[config.mk]
export PLATFORM = asap7
export DESIGN_NAME = io_uart_tx
export DESIGN_NICKNAME = d
export VERILOG_FILES = /design/src/rtl/io_uart_tx.sv
export SDC_FILE = /design/constraint.sdc
export NUM_CORES = 1
export LEC_CHECK = 0
export BUFFER_PORTS_ARGS = -buffer_cell BUFx4_ASAP7_75t_R
export CAP_MARGIN = 30
export CORE_MARGIN = 1.2
export CORE_UTILIZATION = 38
export CORNER = BC
export DETAILED_ROUTE_END_ITERATION = 10
export SLEW_MARGIN = 20
export SYNTH_ARGS = -nofsm -noshare
export SYNTH_HDL_FRONTEND = slang
export SYNTH_SLANG_ARGS = --single-unit
export TNS_END_PERCENT = 100
[constraint.sdc]
# times in ps, capacitances in fF
create_clock -name clk -period 820 [get_ports clk]
set_input_delay 41 -clock clk [delete_from_list [all_inputs] [get_ports clk]]
set_output_delay 41 -clock clk [all_outputs]
set_load 0.5 [all_outputs]
[src/rtl/io_uart_tx.sv]
// io_uart_tx -- memory-mapped 8N1 UART transmitter with a small TX FIFO.
//
// Software pushes bytes through the TXDATA register into a FIFO. A baud
// state machine pops them and shifts them out on txd as start bit, 8 data
// bits LSB first and one stop bit, each lasting DIV clocks. Frames run back
// to back with no idle gap while bytes remain and tx_en is set.
//
// Register map (ioAddr[3:2]):
//   0 TXDATA  write pushes ioWtData[7:0], reads 0
//   1 STATUS  {count[7:4], overrun[3], empty[2], full[1], busy[0]},
//             writing 1 to bit3 clears overrun
//   2 CTRL    {irq_en[1], tx_en[0]}
//   3 DIV     clocks per bit [15:0]
//
// Ports:
//   clk      system clock, rising edge
//   rst      synchronous active-low reset
//   ioCe     I/O access enable
//   ioWe     write strobe, qualified by ioCe
//   ioAddr   byte address, only [3:2] decoded
//   ioWtData write data
//   ioRdData combinational read data, 0 when ioCe is low
//   txd      serial output, idles high
//   intr     registered level interrupt: irq_en & empty & ~busy
module io_uart_tx #(
  parameter int CLK_DIV    = 434,
  parameter int FIFO_DEPTH = 8
) (
  input  logic        clk,
  input  logic        rst,
  input  logic        ioCe,
  input  logic        ioWe,
  input  logic [31:0] ioAddr,
  input  logic [31:0] ioWtData,
  output logic [31:0] ioRdData,
  output logic        txd,
  output logic        intr
);

  localparam int         PTR_W     = $clog2(FIFO_DEPTH);
  localparam logic [3:0] DEPTH_CNT = 4'(FIFO_DEPTH);

  typedef enum logic [1:0] {IDLE, START, DATA, STOP} txStateT;

  txStateT          state, stateNext;
  logic [15:0]      cnt;
  logic [15:0]      activeDiv;
  logic [2:0]       bitIdx;
  logic [7:0]       shiftReg;
  logic [7:0]       mem [FIFO_DEPTH];
  logic [PTR_W-1:0] wrPtr, rdPtr;
  logic [3:0]       count;
  logic             overrun;
  logic             txEn, irqEn;
  logic [15:0]      divReg;

  logic       wrEn, push, pushFull, ovrClr;
  logic       doPop, bitEnd, busy, empty, full, canPop;
  logic [1:0] regSel;
  logic       unusedBits;

  assign unusedBits = ^{ioAddr[31:4], ioAddr[1:0], ioWtData[31:16]};

  assign regSel   = ioAddr[3:2];
  assign wrEn     = ioCe & ioWe;
  assign empty    = (count == 4'd0);
  assign full     = (count == DEPTH_CNT);
  assign busy     = (state != IDLE);
  // Fullness is judged on the pre-edge count, so a same-cycle pop never
  // rescues a push into a full FIFO.
  assign push     = wrEn && (regSel == 2'd0) && !full;
  assign pushFull = wrEn && (regSel == 2'd0) && full;
  assign ovrClr   = wrEn && (regSel == 2'd1) && ioWtData[3];
  assign canPop   = txEn && !empty;
  assign bitEnd   = (cnt == activeDiv - 16'd1);

  // Read mux
  always_comb begin
    ioRdData = 32'd0;
    if (ioCe) begin
      case (regSel)
        2'd1:    ioRdData = {24'd0, count, overrun, empty, full, busy};
        2'd2:    ioRdData = {30'd0, irqEn, txEn};
        2'd3:    ioRdData = {16'd0, divReg};
        default: ioRdData = 32'd0;
      endcase
    end
  end

  // Register file
  always_ff @(posedge clk) begin
    if (!rst) begin
      txEn    <= 1'b1;
      irqEn   <= 1'b0;
      divReg  <= 16'(CLK_DIV);
      overrun <= 1'b0;
      intr    <= 1'b0;
    end else begin
      if (wrEn && regSel == 2'd2) begin
        txEn  <= ioWtData[0];
        irqEn <= ioWtData[1];
      end
      if (wrEn && regSel == 2'd3) divReg <= ioWtData[15:0];
      // Set has priority over clear.
      if (pushFull)    overrun <= 1'b1;
      else if (ovrClr) overrun <= 1'b0;
      intr <= irqEn & empty & ~busy;
    end
  end

  // FIFO pointers and occupancy
  always_ff @(posedge clk) begin
    if (!rst) begin
      wrPtr <= '0;
      rdPtr <= '0;
      count <= 4'd0;
    end else begin
      if (push)  wrPtr <= wrPtr + 1'b1;
      if (doPop) rdPtr <= rdPtr + 1'b1;
      case ({push, doPop})
        2'b10:   count <= count + 4'd1;
        2'b01:   count <= count - 4'd1;
        default: count <= count;
      endcase
    end
  end

  always_ff @(posedge clk) begin
    if (push) mem[wrPtr] <= ioWtData[7:0];
  end

  // FSM state register
  always_ff @(posedge clk) begin
    if (!rst) state <= IDLE;
    else      state <= stateNext;
  end

  // FSM next state, pop request and serial output
  always_comb begin
    stateNext = state;
    doPop     = 1'b0;
    txd       = 1'b1;
    case (state)
      IDLE: begin
        if (canPop) begin
          doPop     = 1'b1;
          stateNext = START;
        end
      end
      START: begin
        txd = 1'b0;
        if (bitEnd) stateNext = DATA;
      end
      DATA: begin
        txd = shiftReg[0];
        if (bitEnd && bitIdx == 3'd7) stateNext = STOP;
      end
      STOP: begin
        if (bitEnd) begin
          // Chain straight into the next start bit when more data waits.
          if (canPop) begin
            doPop     = 1'b1;
            stateNext = START;
          end else begin
            stateNext = IDLE;
          end
        end
      end
      default: stateNext = IDLE;
    endcase
  end

  // Bit timing counters; divisor is frozen per frame at the pop
  always_ff @(posedge clk) begin
    if (!rst) begin
      cnt       <= 16'd0;
      bitIdx    <= 3'd0;
      activeDiv <= 16'd1;
    end else if (doPop) begin
      cnt       <= 16'd0;
      bitIdx    <= 3'd0;
      activeDiv <= (divReg == 16'd0) ? 16'd1 : divReg;
    end else if (state != IDLE) begin
      if (bitEnd) begin
        cnt <= 16'd0;
        if (state == DATA) bitIdx <= bitIdx + 3'd1;
      end else begin
        cnt <= cnt + 16'd1;
      end
    end
  end

  always_ff @(posedge clk) begin
    if (doPop)                      shiftReg <= mem[rdPtr];
    else if (state == DATA && bitEnd) shiftReg <= shiftReg >> 1;
  end

endmodule

# [Word-level counts from Yosys, hierarchy flattened]
# Memory sizes are Yosys's and may differ from the RTL's. A register that Yosys moved wholly into a read port is not among the register bits.
# Index checks and enable logic that the tools add are counted.
[totals] ram_bits=64 output_inout_bits=34 memories=1 input_bits=68 word_cells=87 regBits=75
[memory_table] memory="mem" depth=8 width=8 rd=1 rd_ports_with_merged_regs=1 wr=1 line="50" text="logic [7:0] mem [FIFO_DEPTH];"
[classes] addsub=7 n_reduce_logical=23 bitwise=5 n_eq_ne=15 muxes=23
[op_table] op="$pmux 16 s3" n=1
[op_table] op="$mux 16" n=2
[op_table] op="$mux 32" n=1
[op_table] op="$add 16x1->16 const B" n=1
[op_table] op="$eq 16x16->1" n=1
[op_table] op="$logic_not 16->1" n=1
[op_table] op="$mux 8" n=2
[op_table] op="$sub 16x1->16 const B" n=1
[op_table] op="$eq 2x2->1 const B" n=5
[op_table] op="$logic_and 1x1->1" n=10
[op_table] op="$add 3x1->3 const B" n=3
[op_table] op="$mux 2" n=4
[op_table] op="$ne 2x2->1 const B" n=4
[op_table] op="$pmux 2 s4" n=1
[op_table] op="$pmux 4 s2" n=1
[op_table] op="$reduce_bool 2->1" n=4
[op_table] op="$mux 1" n=7
[op_table] op="$eq 2x1->1 const B" n=3
[op_table] op="$mux 3" n=2
[op_table] op="$add 4x1->4 const B" n=1
[op_table] op="$eq 4x4->1 const B" n=1
[op_table] op="$logic_not 2->1" n=2
[op_table] op="$logic_not 4->1" n=1
[op_table] op="$pmux 1 s2" n=2
[op_table] op="8 further kinds" n=12

# [Logic depth before layout (Yosys ltp)]
# Gate-level depths: netlist of run 1.
[logic_depth] depth_word=8 mapped_depth=13 mapped_depth_nobuf=11

# [Worst setup path after synthesis of run 1]
# OpenSTA, ideal clock, no wires.
[synth_path] path_type="flip-flop to flip-flop" startpoint="register activeDiv[4]" endpoint="register count[2]" required_ps=804.9 stages_incl_launch_ff=14 setup_ps=15.1 path_slack_ps=486.1 synth_period_minus_slack_ps=333.9 arrival_time_ps=318.8 path_buffers=2 cell_sequence="DFFHQNx1 -> AND4x1 -> BUFx3 -> AND5x1 -> OR2x2 -> AND5x1 -> AND5x1 -> OA21x2 -> BUFx2 -> FAx1 -> NAND2x1 -> AO21x1 -> AND4x1 -> AO21x1"
[synth_via] elab_chain_len=6 elab_cells_between_ends=8 cone_classes="1 x add/sub; 3 x eq/ne; 3 x mux; 1 x reduce/logical"
[synth_lines] element="from (decl)" line="47" text="logic [15:0] activeDiv;"
[synth_lines] element="from (signal assigned)" line="182" text="activeDiv <= (divReg == 16'd0) ? 16'd1 : divReg;"
[synth_lines] element="$sub 16x1->16 *" line="75" text="assign bitEnd = (cnt == activeDiv - 16'd1);"
[synth_lines] element="$eq 16x16->1 *" line="75"
[synth_lines] element="$mux 1 *" line="159" text="if (bitEnd) begin"
[synth_lines] element="$pmux 1 s2 *" line="143" text="case (state)"
[synth_lines] element="$eq 2x1->1 or $eq 2x2->1 (tied branches)" line="120" text="case ({push, doPop})"
[synth_lines] element="$pmux 4 s2 or $reduce_bool 2->1 (tied branches)"
[synth_lines] element="to (signal assigned)" line="121" text="2'b10: count <= count + 4'd1;"
[synth_lines] element="to (signal assigned)" line="122" text="2'b01: count <= count - 4'd1;"
[synth_lines] element="to (signal assigned)" line="123" text="default: count <= count;"
[synth_lines] element="to (decl)" line="52" text="logic [3:0] count;"
# Mark *: on every way between the ends. The rest lies on a longest branch, timed or not.
# A chain may end at the register's enable or synchronous reset.

==> summary.txt, run 1 <==
Yosys
  • Synth top area share: 38.7%
  • Syn. warnings: 1
  • Post-synthesis adder-cell area fraction: 0.191%
  • Main flop type after synthesis: DFFHQNx1
  • Synthesized cell area: 107 um^2
  • Post-synth ARST share: 0%
  • Synthesized flop and latch total: 142
  • Simple-gate area share of the yosys netlist: about 29%
  • Netlist cell types: 39
  • Post-synthesis compound-gate area fraction: approximately 20%
  • Cell taking the most area after synthesis: DFFHQNx1
  • XOR/XNOR Fraction of Synth Area: under 10%
  • Count leader, synth: NAND2x1
  • Syn Area/Cell: about 0.13 um^2
  • Largest cells by area after synthesis: DFFHQNx1 39%, NAND2x1 13%, OA211x2 6.8%, OA21x2 6.5%, BUFx2 4.6%
  • Mapped Cells: 856
  • Post-synth top cells: 156 x NAND2x1, 142 x DFFHQNx1, 80 x INVx1
  • Post-synthesis sequential area ratio: 38.7%
  • Main combinational cell family by area after synthesis: simple AND/OR/NAND/NOR gates

Floorplanning
  • Die boundary height: between 15 and 20 um
  • Core ar.: 276 um^2
  • IO Pins: 102
  • Rows: 61
  • Starting Density: between 30% and 40%
  • DIE AREA: 368 um^2
  • Chip width: roughly 19 um

Detailed routing
  • Total Routed Length: 1.99 mm
  • DR iter-0 viols: between 100 and 150
  • Wire length on M4: ~80 um
  • WL/cell: 2.00 um
  • Vias per std cell: 6.92
  • Total number of vias: 6888
  • WL M2: 875 um
  • Antenna-violating nets left: 0
  • Drt pass-1 iters: 4
  • DR WL M3: around 970 um
  • Post-route DRC: 0

Power and ir drop
  • Max VDD drop: ~2400 uV
  • Static Leak: 75.9 nW
  • Power Density: 8940 nW/um^2
  • Final Power: 1.04 mW

Global route
  • Largest net degree at the start of global routing: between 60 and 70
  • GRT Total Usage: 6.71%
  • Vias in the first global route: 6225
  • GRT overflow: 0
  • First-pass GRT wire length: 3.14 mm

Final layout
  • Layout cell share with drive strength beyond 1: 31.6%
  • Area Growth Syn to Fin: 8.18%
  • Fillcell total: 1344
  • NumNets Final: 930
  • Fin cells: 995
  • ANT cells: 0

Setup path
  • Worst r2r src: activeDiv[4]$_SDFFE_PN0P_
  • CP required: 874 ps
  • Worst setup SP type: flip-flop
  • CP Buf/Inv Count: 0
  • Kind of critical path: flip-flop to flip-flop
  • CP endpoint kind: flip-flop
  • Reg2Reg Setup Slack: 441 ps
  • R2r worst-path depth: 8
  • Critical path cell sequence: AND4x1, AND5x1, XNOR2x2, OR5x1, OR5x2, NAND2x2, XNOR2x2, AND2x2
  • Crit-path max FO: 38
  • Critical Path Source: activeDiv[4]$_SDFFE_PN0P_
  • Cell depth of the worst setup path: 8
  • CP top delay family: simple AND/OR/NAND/NOR gates
  • CP arrival: 434 ps
  • Crit-path most repeated cell: XNOR2x2
  • Critical-path top delay cell: NAND2x2
  • Critical path's largest stage delay: between 50 and 60 ps

Clock network
  • H-tree depth: 4
  • Clock tree sinks: 142
  • CTS Buf Count: 17
  • Clk buf depth: 2
  • CTS tree: done
  • Cts repair resizes: 0
  • Clock transition at path regs: 12 ps
  • Worst-Skew Late Latency: 64 ps
  • Clk Tree Root Cell: BUFx4

Timing
  • Max Fclk: 2640 MHz
  • Period utilization: 46.2%
  • Final worst slack: 441 ps
  • Clk_skew: 3.93 ps
  • Tmin final: between 300 and 400 ps
  • Sum Neg Setup Slack: 0 ps
  • Endpoints failing setup: 0
  • Worst-Margin Slew: 241 ps
  • Unrepaired setup endpoints after global routing: false
  • Fin. max-slew vios: 0
  • Number of hold violations in the final report: 0
  • Rel. slew slack: around a quarter

Worst hold path
  • Worst min path class: primary input to flip-flop

Place
  • Placed Cells: between 900 and 1000
  • Setup Slack @ Placement: between 400 and 500 ps
  • Dpl hpwl: 1.42 mm
  • I/O Buffers: 39
  • Final GP Congestion: 0.530

Job
  • Max Cap Viol: 0

Status
  • Outcome: completed
==> metrics by stage <==
stage | instance area [um^2] | hold slack (ps) | utilization (%)
after global routing | 116 | 0.284 | 42.0
final | 116 | 3.60 | 42.0
after detailed placement | 109 | 43.9 | 39.7
after CTS | 115 | 0.626 | 41.8
after floorplan | 108 | 40.9 | -
after global placement | 109 | 43.7 | 39.7
==> power by group <==
| part | switching [mW] | internal, mW |
|---|---|---|
| Combinational | 0.164 | 0.196 |
| Clock | 0.115 | 0.176 |
| Sequential | 0.0550 | 0.330 |
| Total | 0.334 | 0.701 |
==> logic make-up after synthesis <==
kind of cell | count (synthesis)
AO/OA/AOI/OAI | 193
XOR/XNOR | 27
adder cells (fa/ha/maj) | 1
buffers and inverters | 155
flip-flops | 142
other | 1
AND/OR/NAND/NOR | 337
==> cells in the final DEF, fill, tap and decap left out, drive strengths merged, types with 15 or more instances in the layout <==
cell / n
AND3: 45
INV: 87
OA21: 68
AND2: 17
OR2: 15
XNOR2: 18
NAND2: 157
BUF: 69
DFFHQN: 142
OA211: 62
AO21: 32
NOR2: 22
TIELO: 16
OR3: 44
==> layout make-up <==
class | count | area (um^2) | share of cell area, %
flip-flops and latches | 142 | 41.4 | 35.7
clock inverters | 8 | 1.01 | 0.868
inverters | 80 | 3.50 | 3.02
clock buffers | 23 | 4.90 | 4.23
tie cells | 16 | 0.700 | 0.604
repair buffers | 46 | 4.49 | 3.88
multi-input cells | 558 | 56.3 | 48.6
well taps | 122 | 3.56 | 3.07
==> how the worst min path moves through the flow <==
stage          cells after the start  slack [ps]                 endpoint                 start
2_1_floorplan                      1          41     cnt[15]$_SDFFE_PP0P_  cnt[15]$_SDFFE_PP0P_
3_3_place_gp                       1          44     cnt[15]$_SDFFE_PP0P_  cnt[15]$_SDFFE_PP0P_
3_5_place_dp                       1          44     cnt[15]$_SDFFE_PP0P_  cnt[15]$_SDFFE_PP0P_
4_1_cts                            2         0.6  divReg[11]$_SDFFE_PN0P_          ioWtData[11]
5_1_grt                            2         0.3      mem[7][7]$_DFFE_PP_           ioWtData[7]
6_report                           2           4      mem[5][7]$_DFFE_PP_           ioWtData[7]
==> sequential cells by signal (all words and copies together) (netlist names), named ones only <==
register,flops
rdPtr,3
mem,64
cnt,16
bitIdx,3
txEn,1
irqEn,1
count,4
divReg,16
wrPtr,3
activeDiv,16
state,2
overrun,1
shiftReg,8
intr,1
==> worst register-to-register path, stage delays in order (launching register included) <==
cell and delay, ps:
DFFHQNx1 53, AND4x1 50, AND5x1 42, XNOR2x2 28, OR5x1 36, OR5x2 52
NAND2x2 57, XNOR2x2 40, AND2x2 15
==> per-layer routing <==
| metal | global-route usage, % | share of wire, % | up-vias |
|---|---|---|---|
| M1 | - | - | 2864 |
| M2 | 15.6 | 44 | 3771 |
| M3 | 13.2 | 49 | 191 |
| M4 | 1.90 | 4.1 | 62 |
| M5 | 2.05 | 3.1 | 0 |
| M6 | 0 | 0 | 0 |
| M7 | 0 | 0 | - |
==> repair_timing <==
item	CTS	global route
endpoints found under the setup margin	0	0
hold buffers	0	7
hold endpoints to repair	0	7
setup buffers	0	0
No activity file was read; power rests on OpenSTA's default activity.
==> run 2, diff against run 1 <==
==> constraint.sdc (replaced) <==
# times in ps, capacitances in fF
create_clock -name clk -period 370 [get_ports clk]
set_input_delay 18.5 -clock clk [delete_from_list [all_inputs] [get_ports clk]]
set_output_delay 18.5 -clock clk [all_outputs]
set_load 0.5 [all_outputs]
==> run 2 against run 1 <==
Compared with the run above:
- sequential power rose by 110%
- critical path depth rose by 1
- combinational power rose by 140%
- via count rose by 4.4%
- first-iteration DRC count rose by 52%
- wire length rose by 5.2%
- global-route usage rose by 0.29 points
- cell area rose by 2.9%
- core utilization rose by 1.2 points
- non-clock buffer count rose by 44
- clock skew rose by 4.9 ps
==> summary.txt, run 2 (synthesis results as in run 1) <==
Timing
  • Clk_skew: 8.79 ps (was 3.93 ps)
  • Period utilization: 93.7% (was 46.2%)
  • Number of hold violations in the final report: 0 (unchanged)
  • Max Fclk: 2880 MHz (was 2640 MHz)
  • Unrepaired setup endpoints after global routing: false (unchanged)
  • Sum Neg Setup Slack: 0 ps (unchanged)
  • Fin. max-slew vios: 0 (unchanged)
  • Fin Hold WS: 1.19 ps (was 3.60 ps)
  • Final worst slack: 23.2 ps (was 441 ps)
  • Rel. slew slack: 49.1% (was 24.7%)
  • Endpoints failing setup: 0 (unchanged)
  • Tmin final: 347 ps (was 379 ps)
  • Worst-Margin Slew: 163 ps (was 241 ps)

Final layout
  • NumNets Final: 974 (was 930)
  • Max reg flops: 64 (unchanged)
  • Post-route cell area: 119 um^2 (was 116 um^2)
  • Most frequent cells in the layout: 156 x NAND2x1, 141 x DFFHQNx1, 80 x INVx1, 68 x OA21x2, 62 x OA211x2 (unchanged)
  • Commonest non-fill, non-tap cell in the layout: NAND2x1 (unchanged)
  • Fillcell total: 1399 (was 1344)
  • Layout cell share with drive strength beyond 1: 35.0% (was 31.6%)
  • Layout Utilization: 43.3% (was 42.0%)
  • ANT cells: 0 (unchanged)
  • Area Growth Syn to Fin: 11.3% (was 8.18%)
  • Top reg by flops: mem (unchanged)
  • Fin cells: 1040 (was 995)

Setup path
  • Crit-path max FO: 22 (was 38)
  • CP arrival: 406 ps (was 434 ps)
  • Kind of critical path: flip-flop to flip-flop (unchanged)
  • CP endpoint kind: flip-flop (unchanged)
  • Worst setup SP type: flip-flop (unchanged)
  • CP required: 429 ps (was 874 ps)

Detailed routing
  • Post-route DRC: 0 (unchanged)
  • Drt pass-1 iters: 4 (unchanged)
  • Total number of vias: 7192 (was 6888)
  • Vias per std cell: 6.92 (about the same)
  • DR WL M3: 1.02 mm (was 969 um)
  • WL/cell: 2.01 um (was 2.00 um)
  • Antenna-violating nets left: 0 (unchanged)
  • Total Routed Length: 2.09 mm (was 1.99 mm)
  • WL M2: 907 um (was 875 um)
  • DR iter-0 viols: 181 (was 119)
  • Wire length on M4: 100 um (was 82 um)

Clock network
  • Clk Tree Root Cell: BUFx4 (unchanged)
  • Post-CTS Hold Fix Bufs: 37 (was 0)
  • Cts repair resizes: 0 (unchanged)
  • Clk buf depth: 2 (unchanged)
  • CTS Buf Count: 17 (unchanged)
  • Setup Fix Bufs, Post-CTS: 0 (unchanged)
  • CTS tree: done (unchanged)
  • H-tree depth: 4 (unchanged)
  • Clock transition at path regs: 12 ps (about the same)
  • Clock tree sinks: 142 (unchanged)
  • Worst-Skew Late Latency: 67 ps (was 64 ps)

Floorplanning
  • Chip width: 19.2 um (unchanged)
  • DIE AREA: 368 um^2 (unchanged)
  • Rows: 61 (unchanged)
  • Core ar.: 276 um^2 (unchanged)
  • Die boundary height: 19.2 um (unchanged)
  • IO Pins: 102 (unchanged)
  • Starting Density: 38.9% (unchanged)

Place
  • Setup Slack @ Placement: 20.2 ps (was 436 ps)
  • Final GP Congestion: 0.524 (was 0.530)
  • I/O Buffers: 39 (unchanged)
  • Placed Cells: 969 (was 957)
  • Dpl hpwl: 1.45 mm (was 1.42 mm)
  • Placed Area: 111 um^2 (was 109 um^2)

Global route
  • GRT overflow: 0 (unchanged)
  • First-pass GRT wire length: 3.28 mm (was 3.14 mm)
  • Vias in the first global route: 6458 (was 6225)
  • Largest net degree at the start of global routing: 50 (was 65)
  • GRT Total Usage: 7.01% (was 6.71%)

Power and ir drop
  • Static Leak: 78.3 nW (was 75.9 nW)
  • Max VDD drop: 6190 uV (was 2370 uV)
  • Final Power: 2.30 mW (was 1.04 mW)
  • Power Density: 19300 nW/um^2 (was 8940 nW/um^2)

Status
  • Outcome: completed (unchanged)

Job
  • Max Cap Viol: 0 (unchanged)

Worst hold path
  • Worst min path class: primary input to flip-flop (unchanged)
## run 2: cell types whose count changed in the layout (fill, tap and decap cells not counted)
cell          delta
INVx6            -1
BUFx24           -1
BUFx3           +10
CKINVDCx5p33     +2
CKINVDCx6p67     -1
INVx3            +1
BUFx2           +33
BUFx6f           +2
## run 2: final cells by class
cell class / instances / area [um^2] / share of cell area, %
inverter: 80 / 3.50 / 2.93
tie: 16 / 0.700 / 0.587
sequential: 142 / 41.4 / 34.7
clock buffer: 23 / 4.53 / 3.80
timing repair buffer: 90 / 7.99 / 6.70
tap: 122 / 3.56 / 2.98
clock inverter: 9 / 1.25 / 1.05
multi-input combinational: 558 / 56.3 / 47.2
## run 2: report_power, final
group	internal (mW)	total [mW]	switching (mW)	leakage, nW
Clock	0.358	0.615	0.256	4.94
Combinational	0.461	0.869	0.408	52.7
Sequential	0.730	0.819	0.0891	20.7
Total	1.55	2.30	0.754	78.3
## run 2: per-layer routing
layer	global-route usage [%]	vias up	part of all wire, %
M3	13.9	250	49
M6	0	0	0
M2	16.5	3931	43
M4	1.83	58	4.8
M5	2.03	0	3.1
M1	-	2953	-
M7	0	-	0
## run 2: worst max-delay path, cell delays in order, from the launching register on
cell,delay [ps]
DFFHQNx1,46
AND4x2,42
AND5x1,39
XNOR2x2,28
OR5x1,36
OR5x2,51
NAND2x2,34
BUFx6f,29
NAND2x1,8
OA211x2,26
## run 2: worst paths after layout
check,startpoint,endpoint,slack (ps),cells past startpoint
hold reg to reg,cnt[15]$_SDFFE_PP0P_,cnt[15]$_SDFFE_PP0P_,43,1
setup / recovery,activeDiv[0]$_SDFFE_PN1P_,activeDiv[11]$_SDFFE_PN0P_,23,9
hold / removal,rst,state[1]$_SDFFE_PN0P_,1,3
setup reg to reg,activeDiv[0]$_SDFFE_PN1P_,activeDiv[11]$_SDFFE_PN0P_,23,9
==> run 3, diff against run 2 <==
--- a/config.mk
+++ b/config.mk
@@ -7,7 +7,6 @@
 export LEC_CHECK = 0
 export BUFFER_PORTS_ARGS = -buffer_cell BUFx4_ASAP7_75t_R
 export CAP_MARGIN = 30
-export CORE_MARGIN = 1.2
 export CORE_UTILIZATION = 38
 export CORNER = BC
 export DETAILED_ROUTE_END_ITERATION = 10
==> constraint.sdc (replaced) <==
# times in ps, capacitances in fF
create_clock -name clk -period 370 [get_ports clk]
set_input_delay 74 -clock clk [delete_from_list [all_inputs] [get_ports clk]]
set_output_delay 74 -clock clk [all_outputs]
set_load 0.5 [all_outputs]
==> run 3 against run 2 <==
Compared with the run above:
- sequential share of layout area rose by 0.75 points
- setup slack improved by 5.4 ps
- clock-buffer cell count rose by 2
- global-route usage rose by 0.068 points
- combinational power fell by 2%
- cell count fell by 3.8%
- flip-flop and latch count did not move
- sequential power barely moved
- critical path depth did not move
- critical path type unchanged
==> summary.txt, run 3 (synthesis results as in run 1) <==
Status
  • Outcome: completed (unchanged)

Place
  • Dpl hpwl: 1.42 mm (was 1.45 mm)
  • Final GP Congestion: 0.529 (was 0.524)
  • Placed Cells: 968 (was 969)
  • I/O Buffers: 39 (unchanged)

Setup path
  • Worst setup SP type: flip-flop (unchanged)
  • Critical path's largest stage delay: 51 ps (about the same)
  • CP required: 425 ps (was 429 ps)
  • Kind of critical path: flip-flop to flip-flop (unchanged)
  • Crit-path max FO: 10 (was 22)
  • Critical path cell sequence: AND4x2, AND5x1, XNOR2x2, OR5x1, OR5x2, NAND2x2, BUFx3, XNOR2x2, AND2x2 (was AND4x2, AND5x1, XNOR2x2, OR5x1, OR5x2, NAND2x2, BUFx6f, NAND2x1, OA211x2)
  • CP endpoint kind: flip-flop (unchanged)
  • Critical-path top delay cell: OR5x2 (unchanged)
  • Crit-path most repeated cell: XNOR2x2
  • CP arrival: 396 ps (was 406 ps)

Final layout
  • Top reg by flops: mem (unchanged)
  • Layout cell share with drive strength beyond 1: 32.0% (was 35.0%)
  • Reg area: 41.4 um^2 (unchanged)
  • ANT cells: 0 (unchanged)
  • NumNets Final: 934 (was 974)
  • Most frequent cells in the layout: 156 x NAND2x1, 141 x DFFHQNx1, 80 x INVx1, 68 x OA21x2, 62 x OA211x2 (unchanged)
  • Fin cells: 1000 (was 1040)
  • Fillcell total: 1365 (was 1399)
  • Footprint of the multi-input gates: 56.3 um^2 (unchanged)
  • Max reg flops: 64 (unchanged)
  • Commonest non-fill, non-tap cell in the layout: NAND2x1 (unchanged)
  • Area Growth Syn to Fin: 8.97% (was 11.3%)

Clock network
  • H-tree depth: 4 (unchanged)
  • Clk buf depth: 2 (unchanged)
  • Clock transition at path regs: 13 ps (was 12 ps)
  • Setup Fix Bufs, Post-CTS: 0 (unchanged)
  • CTS tree: done (unchanged)
  • Clk Tree Root Cell: BUFx4 (unchanged)
  • CTS Buf Count: 17 (unchanged)
  • Clock tree sinks: 142 (unchanged)
  • Cts repair resizes: 0 (unchanged)
  • Worst-Skew Late Latency: 64 ps (was 67 ps)
  • Post-CTS Hold Fix Bufs: 0 (was 37)

Detailed routing
  • Total Routed Length: 1.99 mm (was 2.09 mm)
  • WL/cell: 1.99 um (was 2.01 um)
  • DR WL M3: 976 um (was 1.02 mm)
  • Wire length on M4: 90 um (was 100 um)
  • Vias per std cell: 7.04 (was 6.92)
  • Drt pass-1 iters: 4 (unchanged)
  • Post-route DRC: 0 (unchanged)
  • WL M2: 863 um (was 907 um)
  • DR iter-0 viols: 177 (was 181)
  • Antenna-violating nets left: 0 (unchanged)
  • Total number of vias: 7041 (was 7192)

Floorplanning
  • Core ar.: 276 um^2 (unchanged)
  • Starting Density: 38.9% (unchanged)
  • IO Pins: 102 (unchanged)
  • Rows: 61 (unchanged)
  • Chip width: 18.8 um (was 19.2 um)
  • DIE AREA: 353 um^2 (was 368 um^2)
  • Die boundary height: 18.8 um (was 19.2 um)

Global route
  • GRT Total Usage: 7.07% (was 7.01%)
  • First-pass GRT wire length: 3.15 mm (was 3.28 mm)
  • Vias in the first global route: 6260 (was 6458)
  • GRT overflow: 0 (unchanged)
  • Largest net degree at the start of global routing: 50 (unchanged)

Timing
  • Max Fclk: 2930 MHz (was 2880 MHz)
  • Number of hold violations in the final report: 0 (unchanged)
  • Tmin final: 341 ps (was 347 ps)
  • Rel. slew slack: 48.5% (was 49.1%)
  • Unrepaired setup endpoints after global routing: false (unchanged)
  • Clk_skew: 4.73 ps (was 8.79 ps)
  • Period utilization: 92.3% (was 93.7%)
  • Fin. max-slew vios: 0 (unchanged)
  • Worst-Margin Slew: 165 ps (was 163 ps)
  • Endpoints failing setup: 0 (unchanged)
  • Sum Neg Setup Slack: 0 ps (unchanged)

Power and ir drop
  • Power Density: 20100 nW/um^2 (was 19300 nW/um^2)
  • Static Leak: 77.1 nW (was 78.3 nW)
  • Max VDD drop: 4800 uV (was 6190 uV)

Job
  • Max Cap Viol: 0 (unchanged)

Worst hold path
  • Worst min path class: primary input to flip-flop (unchanged)
-- run 3: cell types whose count changed in the layout (fill, tap and decap cells not counted), sizes merged --
cell     before  now
CKINVDC       2    1
BUF         113   75
INV          87   86
-- run 3: layer usage --
layer / GRT usage (%) / up-vias / part of all wire, %
M7: 0 / - / 0
M6: 0 / 0 / 0
M5: 2.01 / 0 / 3.0
M4: 2.00 / 54 / 4.5
M3: 14.1 / 229 / 49
M2: 16.4 / 3885 / 43
M1: - / 2873 / -
-- run 3: path summary, 6_finish.rpt --
kind | start | slack (ps) | depth (start not counted) | to
max | activeDiv[1]$_SDFFE_PN0P_ | 29 | 9 | flip-flop
min | ioWtData[10] | 36 | 2 | divReg[10]$_SDFFE_PN0P_
max reg2reg | activeDiv[1]$_SDFFE_PN0P_ | 29 | 9 | flip-flop
min reg2reg | cnt[15]$_SDFFE_PP0P_ | 43 | 1 | cnt[15]$_SDFFE_PP0P_
-- run 3: cell type report --
| class | count | share of cell area [%] |
|---|---|---|
| timing repair buffer | 50 | 4.33 |
| sequential | 142 | 35.5 |
| inverter | 80 | 3.00 |
| tap | 122 | 3.05 |
| tie | 16 | 0.600 |
| clock buffer | 25 | 4.53 |
| multi-input combinational | 558 | 48.2 |
| clock inverter | 7 | 0.762 |
-- run 3: worst max-delay path, delay by kind of cell, from the launching register on --
kind | cells | cell delay [ps]
xor+xnor | 2 | 51
flops | 1 | 48
buf+inv | 1 | 24
simple gates | 6 | 208
-- run 3: where the power goes --
part | leakage [nW] | internal, mW | switching, mW
clock network | 5.60 | 0.414 | 0.257
registers | 20.7 | 0.730 | 0.0918
logic | 50.8 | 0.454 | 0.399
-- run 3: per-stage QoR --
stage          total power [mW]  instance area [um^2]  util, %  hold slack, ps  setup slack [ps]
3_3_place_gp               1.69                   111     40.1            43.1              25.7
4_1_cts                    2.36                   117     42.3            34.0              30.3
6_report                   2.35                   117     42.3            35.7              28.7
5_1_grt                    2.42                   117     42.3            31.4              21.2
2_1_floorplan              1.63                   108        -            40.9              36.1
3_5_place_dp               1.69                   111     40.1            43.5              25.3
